File: config.mk
export PLATFORM = asap7
export DESIGN_NAME = multiplexor_arbitrado
export DESIGN_NICKNAME = d
export VERILOG_FILES = /design/src/rtl/multiplexor_arbitrado_pkg.sv /design/src/rtl/arbitro_round_robin.sv /design/src/rtl/multiplexor_arbitrado.sv
export SDC_FILE = /design/constraint.sdc
export NUM_CORES = 1
export LEC_CHECK = 0
export ABC_CLOCK_PERIOD_IN_PS = 260
export BUFFER_PORTS_ARGS = -buffer_cell BUFx2_ASAP7_75t_R
export CAP_MARGIN = 20
export CORE_UTILIZATION = 46
export CORNER = BC
export CTS_CLUSTER_SIZE = 24
export DETAILED_ROUTE_END_ITERATION = 6
export HOLD_SLACK_MARGIN = 3.0
export PLACE_DENSITY = 0.81
export SLEW_MARGIN = 20
export SYNTH_ARGS = -nofsm -noshare
export SYNTH_HDL_FRONTEND = slang
export SYNTH_SLANG_ARGS = --single-unit
File: constraint.sdc
# times in ps, capacitances in fF
create_clock -name Reloj -period 260 [get_ports Reloj]
set_clock_uncertainty 15 [all_clocks]
set_input_delay 26 -clock Reloj [delete_from_list [all_inputs] [get_ports Reloj]]
set_output_delay 26 -clock Reloj [all_outputs]
set_load 1 [all_outputs]
File: src/rtl/multiplexor_arbitrado_pkg.sv
// Shared constants for the arbitrated multiplexer and the control unit that drives Modo.
// The control unit imports the same package, so both sides agree on the Modo encoding.
package multiplexor_arbitrado_pkg;

    localparam logic MODO_FIJO = 1'b0;
    localparam logic MODO_RR   = 1'b1;

    typedef logic modo_t;

endpackage : multiplexor_arbitrado_pkg

File: src/rtl/arbitro_round_robin.sv
// Round-robin arbiter: one-hot grant to the first requester at or above puntero, wrapping around.
// The wrap is resolved by scanning a doubled request vector whose lower copy is masked below puntero.
module arbitro_round_robin #(
    parameter  int CANALES = 4,
    localparam int SEL_W   = $clog2(CANALES)
) (
    input  logic [CANALES-1:0] solicitudes,
    input  logic [SEL_W-1:0]   puntero,
    input  logic               habilitar,
    output logic [CANALES-1:0] concesion
);

    logic [2*CANALES-1:0] doble_s;
    logic [2*CANALES-1:0] mascara_s;
    logic [2*CANALES-1:0] enmascarada_s;
    logic [2*CANALES-1:0] primera_s;

    // Upper copy stays unmasked so a request below puntero is still found after the wrap.
    always_comb begin
        mascara_s = '0;
        for (int j = 0; j < 2*CANALES; j++) begin
            mascara_s[j] = (j >= CANALES) || (j >= int'(puntero));
        end
        doble_s       = {solicitudes, solicitudes};
        enmascarada_s = doble_s & mascara_s;
        primera_s     = enmascarada_s & (~enmascarada_s + (2*CANALES)'(1));
    end

    // Fold both halves back onto the channel range; only one bit of primera_s can be set.
    always_comb begin
        concesion = '0;
        if (habilitar) begin
            concesion = primera_s[CANALES-1:0] | primera_s[2*CANALES-1:CANALES];
        end else begin
            concesion = '0;
        end
    end

endmodule : arbitro_round_robin

File: src/rtl/multiplexor_arbitrado.sv
// N-channel, W-bit multiplexer with valid/ready on every channel and a single registered output slot.
// The source is picked by a fixed selector or by a round-robin arbiter; one word per cycle, one cycle latency.
module multiplexor_arbitrado
    import multiplexor_arbitrado_pkg::*;
#(
    parameter  int ANCHO   = 16,
    parameter  int CANALES = 4,
    localparam int SEL_W   = $clog2(CANALES)
) (
    input  logic                       Reloj,
    input  logic                       Reset,
    input  logic [CANALES*ANCHO-1:0]   Entradas,
    input  logic [CANALES-1:0]         EntradaValida,
    output logic [CANALES-1:0]         EntradaListo,
    input  logic                       Modo,
    input  logic [SEL_W-1:0]           Selector,
    output logic [ANCHO-1:0]           Salida,
    output logic                       SalidaValida,
    input  logic                       SalidaListo,
    output logic [SEL_W-1:0]           CanalSalida
);

    logic [ANCHO-1:0]   salida_d,  salida_q;
    logic               valida_d,  valida_q;
    logic [SEL_W-1:0]   canal_d,   canal_q;
    logic [SEL_W-1:0]   puntero_d, puntero_q;

    logic               carga_s;
    logic [CANALES-1:0] concesion_rr_s;
    logic [CANALES-1:0] listo_s;
    logic [CANALES-1:0] transfer_s;
    logic               hay_transfer_s;
    logic [SEL_W-1:0]   indice_s;
    logic [ANCHO-1:0]   dato_s;

    assign carga_s = !valida_q || SalidaListo;

    arbitro_round_robin #(
        .CANALES (CANALES)
    ) u_arbitro (
        .solicitudes (EntradaValida),
        .puntero     (puntero_q),
        .habilitar   (carga_s),
        .concesion   (concesion_rr_s)
    );

    // Grant vector: in fixed mode ready ignores valid, and an out-of-range selector matches no channel.
    always_comb begin
        listo_s = '0;
        if (Modo == MODO_RR) begin
            listo_s = concesion_rr_s;
        end else begin
            for (int i = 0; i < CANALES; i++) begin
                listo_s[i] = carga_s && (int'(Selector) == i);
            end
        end
    end

    // At most one channel transfers per cycle, so OR-folding is an exact one-hot encode and data select.
    always_comb begin
        transfer_s     = EntradaValida & listo_s;
        hay_transfer_s = |transfer_s;
        indice_s       = '0;
        dato_s         = '0;
        for (int i = 0; i < CANALES; i++) begin
            indice_s = indice_s | (transfer_s[i] ? SEL_W'(i) : '0);
            dato_s   = dato_s | ({ANCHO{transfer_s[i]}} & Entradas[i*ANCHO +: ANCHO]);
        end
    end

    // Output slot and pointer next state; Salida and CanalSalida keep their value once consumed.
    always_comb begin
        salida_d  = salida_q;
        valida_d  = valida_q;
        canal_d   = canal_q;
        puntero_d = puntero_q;
        if (hay_transfer_s) begin
            salida_d = dato_s;
            canal_d  = indice_s;
            valida_d = 1'b1;
            if (Modo == MODO_RR) begin
                puntero_d = (indice_s == SEL_W'(CANALES-1)) ? '0 : indice_s + SEL_W'(1);
            end else begin
                puntero_d = puntero_q;
            end
        end else if (SalidaListo) begin
            valida_d = 1'b0;
        end else begin
            valida_d = valida_q;
        end
    end

    // State registers, cleared asynchronously so a word held at reset is dropped.
    always_ff @(posedge Reloj or posedge Reset) begin
        if (Reset) begin
            salida_q  <= '0;
            valida_q  <= 1'b0;
            canal_q   <= '0;
            puntero_q <= '0;
        end else begin
            salida_q  <= salida_d;
            valida_q  <= valida_d;
            canal_q   <= canal_d;
            puntero_q <= puntero_d;
        end
    end

    assign EntradaListo = listo_s;
    assign Salida       = salida_q;
    assign SalidaValida = valida_q;
    assign CanalSalida  = canal_q;

endmodule : multiplexor_arbitrado

==> reports/results.txt, run 1 <==
Cells after Synth: 153
arrival time worst endpoint: 261 ps
DR WL M4: 91 um
global placement routability congestion: 0.554
DP Wirelength: 503 um
max_cap viols: 0
Least-Margin Pin Slew: 146 ps
Tot GR Track Use: 0.102
YS warnings: 1
maximum clock rate: 3960 MHz
commonest non-fill, non-tap cells in the layout: 129 x BUFx2, 23 x INVx1, 21 x DFFASRHQNx1, 21 x TIEHIx1, 16 x AO222x2
Worst IR Drop VDD: 0.00439 V
standard-cell rows: 25
ANT cells: 0
kind of critical path: reg -> reg
Period minus WS final: 253 ps
area leader, netlist: DFFASRHQNx1
synth top area cells: DFFASRHQNx1 35%, AO222x2 12%, OA31x2 6.8%
PostCTS Resize Cnt: 0
critical-path maximum fanout: 19
Pleak: 16.6 nW
top_reg_cell synth: DFFASRHQNx1
DR pass1 iterations: 4
Final WS setup: 7.18 ps
asr flop ratio synth: 1.00
M3 WL: 315 um
core area: 46.7 um2
Final Cell Area: 33.7 um2
global-route wire length before repair: 1020 um
Worst-path clk slew: 28 ps
Finish-stage setup viols: 0
most common cell after layout, fill and taps aside: BUFx2
CTS tree: done
Hold WC Path Type: in -> async
CTS sink cnt: 21
port bufs: 96
WP data required: 268 ps
Slew Viols, Final: 0
layout overhead on the synthesized area: 50.0%
total grt overflow: 0
Synth top area share: 0.355
setup total negative slack: 0 ps
Remaining DRCs: 0
clock tree buffer depth: 2
dpl cell area: 30.8 um2
total number of vias: 2326
initial drt markers: 60
vias in the first global route: 2236
Wirelength per Cell: 1.97 um
Seq cells post-synth: 21
drt total wl: 685 um
Die W: 8.98 um
period utilisation layout: 0.972
Final Util: 0.721
layout net count: 372
Synth Area per Inst: 0.147 um2
number of vias per cell: 6.70
clock root buffer: BUFx2
sequential share of the synthesized area: 0.355
Hold Vio Cnt, Final: 0
synth unique cells: 29
die area: 80.7 um2
Initial Util: 0.481
status: complete, no violations
Worst-Skew Late Latency: 35 ps
Die Y: 8.98 um
CTS buffer count: 3
worst hold slack: 2.67 ps
Reg2Reg Depth: 7
# IOs: 97
Power Dens Cells: 22100 nW/um2
share of cells above drive strength 1: 0.623
pin count of the biggest net entering global routing: 22
routed length on M2: 214 um
crit start category: flop
dpl ws: 7.75 ps
post-route ant nets: 0
CP endpoint kind: flop
Syn Std Cell Area: 22.4 um2
slew margin rel.: 0.543
H-tree depth: 1
RSZ-0062 raised after global routing: no
==> area by class of cell <==
| cell class | instances | area, um2 |
|---|---|---|
| multi-input cells | 93 | 11.9 |
| clock buffers | 4 | 0.452 |
| flip-flops and latches | 21 | 7.96 |
| fillers | 269 | 13.0 |
| repair buffers | 134 | 9.94 |
| tie cells | 21 | 0.919 |
| inverters | 24 | 1.06 |
| well taps | 50 | 1.46 |
==> through the flow <==
step,cells,total power [mW]
floorplan,173,0.546
global route,347,0.767
global placement,311,0.637
detailed placement,311,0.645
CTS,341,0.733
finish,347,0.743
==> kinds of logic after synthesis <==
group,after synthesis,synth area share
AOI/OAI and AO/OA,55,0.374
buffers and inverters,38,0.115
DFF,21,0.355
other,1,0.00195
and+or+nand+nor,38,0.155
==> final timing paths <==
kind	from	to	slack (ps)
max	puntero_q[0]$_DFFE_PP0P_	Salida[12]$_DFFE_PP0P_	7
min reg2reg	Salida[1]$_DFFE_PP0P_	Salida[1]$_DFFE_PP0P_	35
max in group asynchronous	Reset	CanalSalida[1]$_DFFE_PP0P_	197
max reg2reg	puntero_q[0]$_DFFE_PP0P_	Salida[12]$_DFFE_PP0P_	7
min	Reset	Salida[13]$_DFFE_PP0P_	3
min in group Reloj	Entradas[48]	Salida[0]$_DFFE_PP0P_	4
==> power breakdown <==
part	leakage (nW)	switching, mW	internal (mW)
combinational	13.8	0.183	0.230
sequential	2.47	0.0345	0.215
clock	0.359	0.0391	0.0418
total	16.6	0.257	0.487
==> metal layers <==
layer	GRT usage	vias to the layer above	part of all wire
M6	0	0	0
M4	0.0341	64	0.13
M1	-	844	-
M5	0.0527	0	0.093
M7	0	-	0
M3	0.199	228	0.46
M2	0.212	1190	0.31
==> cells in the mapped netlist, types with 2 or more instances <==
| master | number |
|---|---|
| AO221x2 | 2 |
| NAND2x1 | 5 |
| OAI21x1 | 4 |
| NOR2x1 | 2 |
| AO222x2 | 16 |
| OA21x2 | 6 |
| OR3x1 | 11 |
| DFFASRHQNx1 | 21 |
| BUFx2 | 8 |
| AND3x1 | 6 |
| OA211x2 | 2 |
| INVx1 | 23 |
| AND2x2 | 10 |
| AO21x1 | 4 |
| AOI21x1 | 2 |
| BUFx6f | 4 |
| OA31x2 | 7 |
| AO221x1 | 9 |
==> flip-flops by register name, indices dropped and copies added, names as in the netlist <==
register      count
CanalSalida       2
SalidaValida      1
Salida           16
puntero_q         2
==> worst max-delay path, stage by stage (launching register included) <==
cell	delay, ps
DFFASRHQNx1	61
BUFx3	24
NAND2x1	9
AO32x1	19
AO21x1	21
AND2x2	40
AO222x2	31
OA31x2	19
==> repair_timing <==
action	4_1_cts	5_1_grt
setup buffers	0	2
setup endpoints to repair	0	16
hold buffers	26	4
endpoints found under the hold margin	19	4
Note: power is estimated with default switching activity, not from simulation.
==> run 2: changes to the inputs <==
Settings changed: CELL_PAD_IN_SITES_DETAIL_PLACEMENT set to 1, CELL_PAD_IN_SITES_GLOBAL_PLACEMENT set to 1, CORE_UTILIZATION 46 to 35, PLACE_DENSITY 0.81 to unset, PLACE_DENSITY_LB_ADDON set to 0.1.
==> run 2 against run 1 <==
Design area up 1.6%. Register-to-register slack better by 10 ps. Global-route usage down 2.2 points. Hold slack better by 2.3 ps. Fmax up 4.3%. Worst setup slack better by 10 ps. Critical path depth unchanged. Total power down 2.1%.
==> reports/results.txt, run 2 (synthesis gave the netlist of run 1 again) <==
status: complete, no violations
Hold WC Path Type: in -> reg
R2R setup slack: 17 ps (+10 ps)
global-route wire length before repair: 1020 um (-0.20%)
dpl cell area: 31.0 um2 (+0.66%)
crit start category: flop
fillers: 499 (+86%)
ANT cells: 0 (unchanged)
Wirelength per Cell: 1.87 um (-5.3%)
slew margin rel.: 0.576 (+0.0323)
standard-cell rows: 29 (+16%)
# IOs: 97 (unchanged)
max reg flops: 16 (unchanged)
Power Dens Cells: 21300 nW/um2 (-3.7%)
Hold Crit Start: Entradas[63]
Worst-path clk slew: 27 ps (about the same)
clock root buffer: BUFx2
number of vias per cell: 6.14 (-8.4%)
R2R Path Start: puntero_q[0]$_DFFE_PP0P_
DP Cell Count: 318 (+2.3%)
max_cap viols: 0 (unchanged)
RSZ-0062 raised after global routing: no
kind of critical path: reg -> reg
H-tree depth: 1 (unchanged)
Die Y: 10.0 um (+11%)
vias in the first global route: 2253 (+0.76%)
Die W: 10.0 um (+11%)
Final Util: 0.550 (-0.171)
Multi-input gate area: 11.9 um2 (unchanged)
Initial Util: 0.361 (-0.120)
post-route ant nets: 0 (unchanged)
clock tree buffer depth: 2 (unchanged)
non-filler cells, final: 360 (+3.7%)
total power: 0.728 mW (-2.1%)
die area: 100 um2 (+24%)
pin count of the biggest net entering global routing: 22 (unchanged)
CTS tree: done
Least-Margin Pin Slew: 136 ps (-10.3 ps)
Period minus WS final: 243 ps (-10.3 ps)
Slew Viols, Final: 0 (unchanged)
drt total wl: 673 um (-1.8%)
CTS sink cnt: 21 (unchanged)
port bufs: 96 (unchanged)
Storage cell area: 7.96 um2 (unchanged)
DP Wirelength: 502 um (-0.22%)
setup total negative slack: 0 ps (unchanged)
critical-path maximum fanout: 18 (-1)
Worst-Skew Late Latency: 35 ps (about the same)
Final Cell Area: 34.2 um2 (+1.6%)
Remaining DRCs: 0 (unchanged)
CTS buffer count: 3 (unchanged)
PostCTS Resize Cnt: 0 (unchanged)
total grt overflow: 0 (unchanged)
total number of vias: 2211 (-4.9%)
layout net count: 377 (+1.3%)
maximum clock rate: 4120 MHz (+4.3%)
layout overhead on the synthesized area: 52.4%
WP data required: 267 ps (about the same)
most common cell after layout, fill and taps aside: BUFx2
Setup crit start: puntero_q[0]$_DFFE_PP0P_
Finish-stage setup viols: 0 (unchanged)
share of cells above drive strength 1: 0.629 (+0.00624)
Tot GR Track Use: 0.0802 (-0.0218)
Pleak: 16.8 nW (+0.88%)
CP endpoint kind: flop
global placement routability congestion: 0.516 (-6.9%)
DR pass1 iterations: 4 (unchanged)
arrival time worst endpoint: 250 ps (-11 ps)
Hold Vio Cnt, Final: 0 (unchanged)
Worst IR Drop VDD: 0.00478 V (+8.9%)
initial drt markers: 51 (-15%)
core area: 62.2 um2 (+33%)
period utilisation layout: 0.933 (-0.0397)
commonest non-fill, non-tap cells in the layout: 135 x BUFx2, 23 x INVx1, 21 x DFFASRHQNx1, 21 x TIEHIx1, 16 x AO222x2
## run 2: path summary, 6_finish.rpt
path | to | depth (start not counted)
max | Salida[14]$_DFFE_PP0P_ | 7
min reg2reg | Salida[10]$_DFFE_PP0P_ | 2
max in group asynchronous | puntero_q[0]$_DFFE_PP0P_ | 2
min in group asynchronous | Salida[2]$_DFFE_PP0P_ | 2
max reg2reg | Salida[14]$_DFFE_PP0P_ | 7
min | Salida[15]$_DFFE_PP0P_ | 3
## run 2: what timing repair did
action,CTS,global route
hold buffers,29,6
setup endpoints to repair,0,16
hold endpoints to repair,19,6
setup buffers,0,3
## run 2: final cells by class
cell class              instances  share of cell area
flip-flops and latches         21               0.233
well taps                      58              0.0494
repair buffers                139               0.305
inverters                      24              0.0311
multi-input cells              93               0.347
tie cells                      21              0.0269
clock buffers                   4             0.00853
## run 2: metrics by stage
stage               setup slack [ps]  hold WS (ps)
global placement                11.4          29.6
detailed placement              7.88          29.6
global route                    6.38          3.18
floorplan                       19.2          18.1
CTS                             5.68          3.32
finish                          17.5          4.94
## run 2: layer usage
metal	routed length [um]	GRT usage
M7	0	0
M6	0	0
M5	72	0.0514
M4	52	0.0210
M3	317	0.161
M2	232	0.158
## run 2: critical path: stages, from the launching register on
cell and delay, ps:
DFFASRHQNx1 49, BUFx6f 17, AOI21x1 8, OA211x2 24, OA211x2 24, AO211x2 29, NOR2x2 31, AO221x2 31
## run 2: report_power, final
group	switching (mW)	leakage, nW	internal [mW]
combinational	0.191	14.1	0.241
clock	0.0382	0.174	0.0207
sequential	0.0227	2.47	0.215
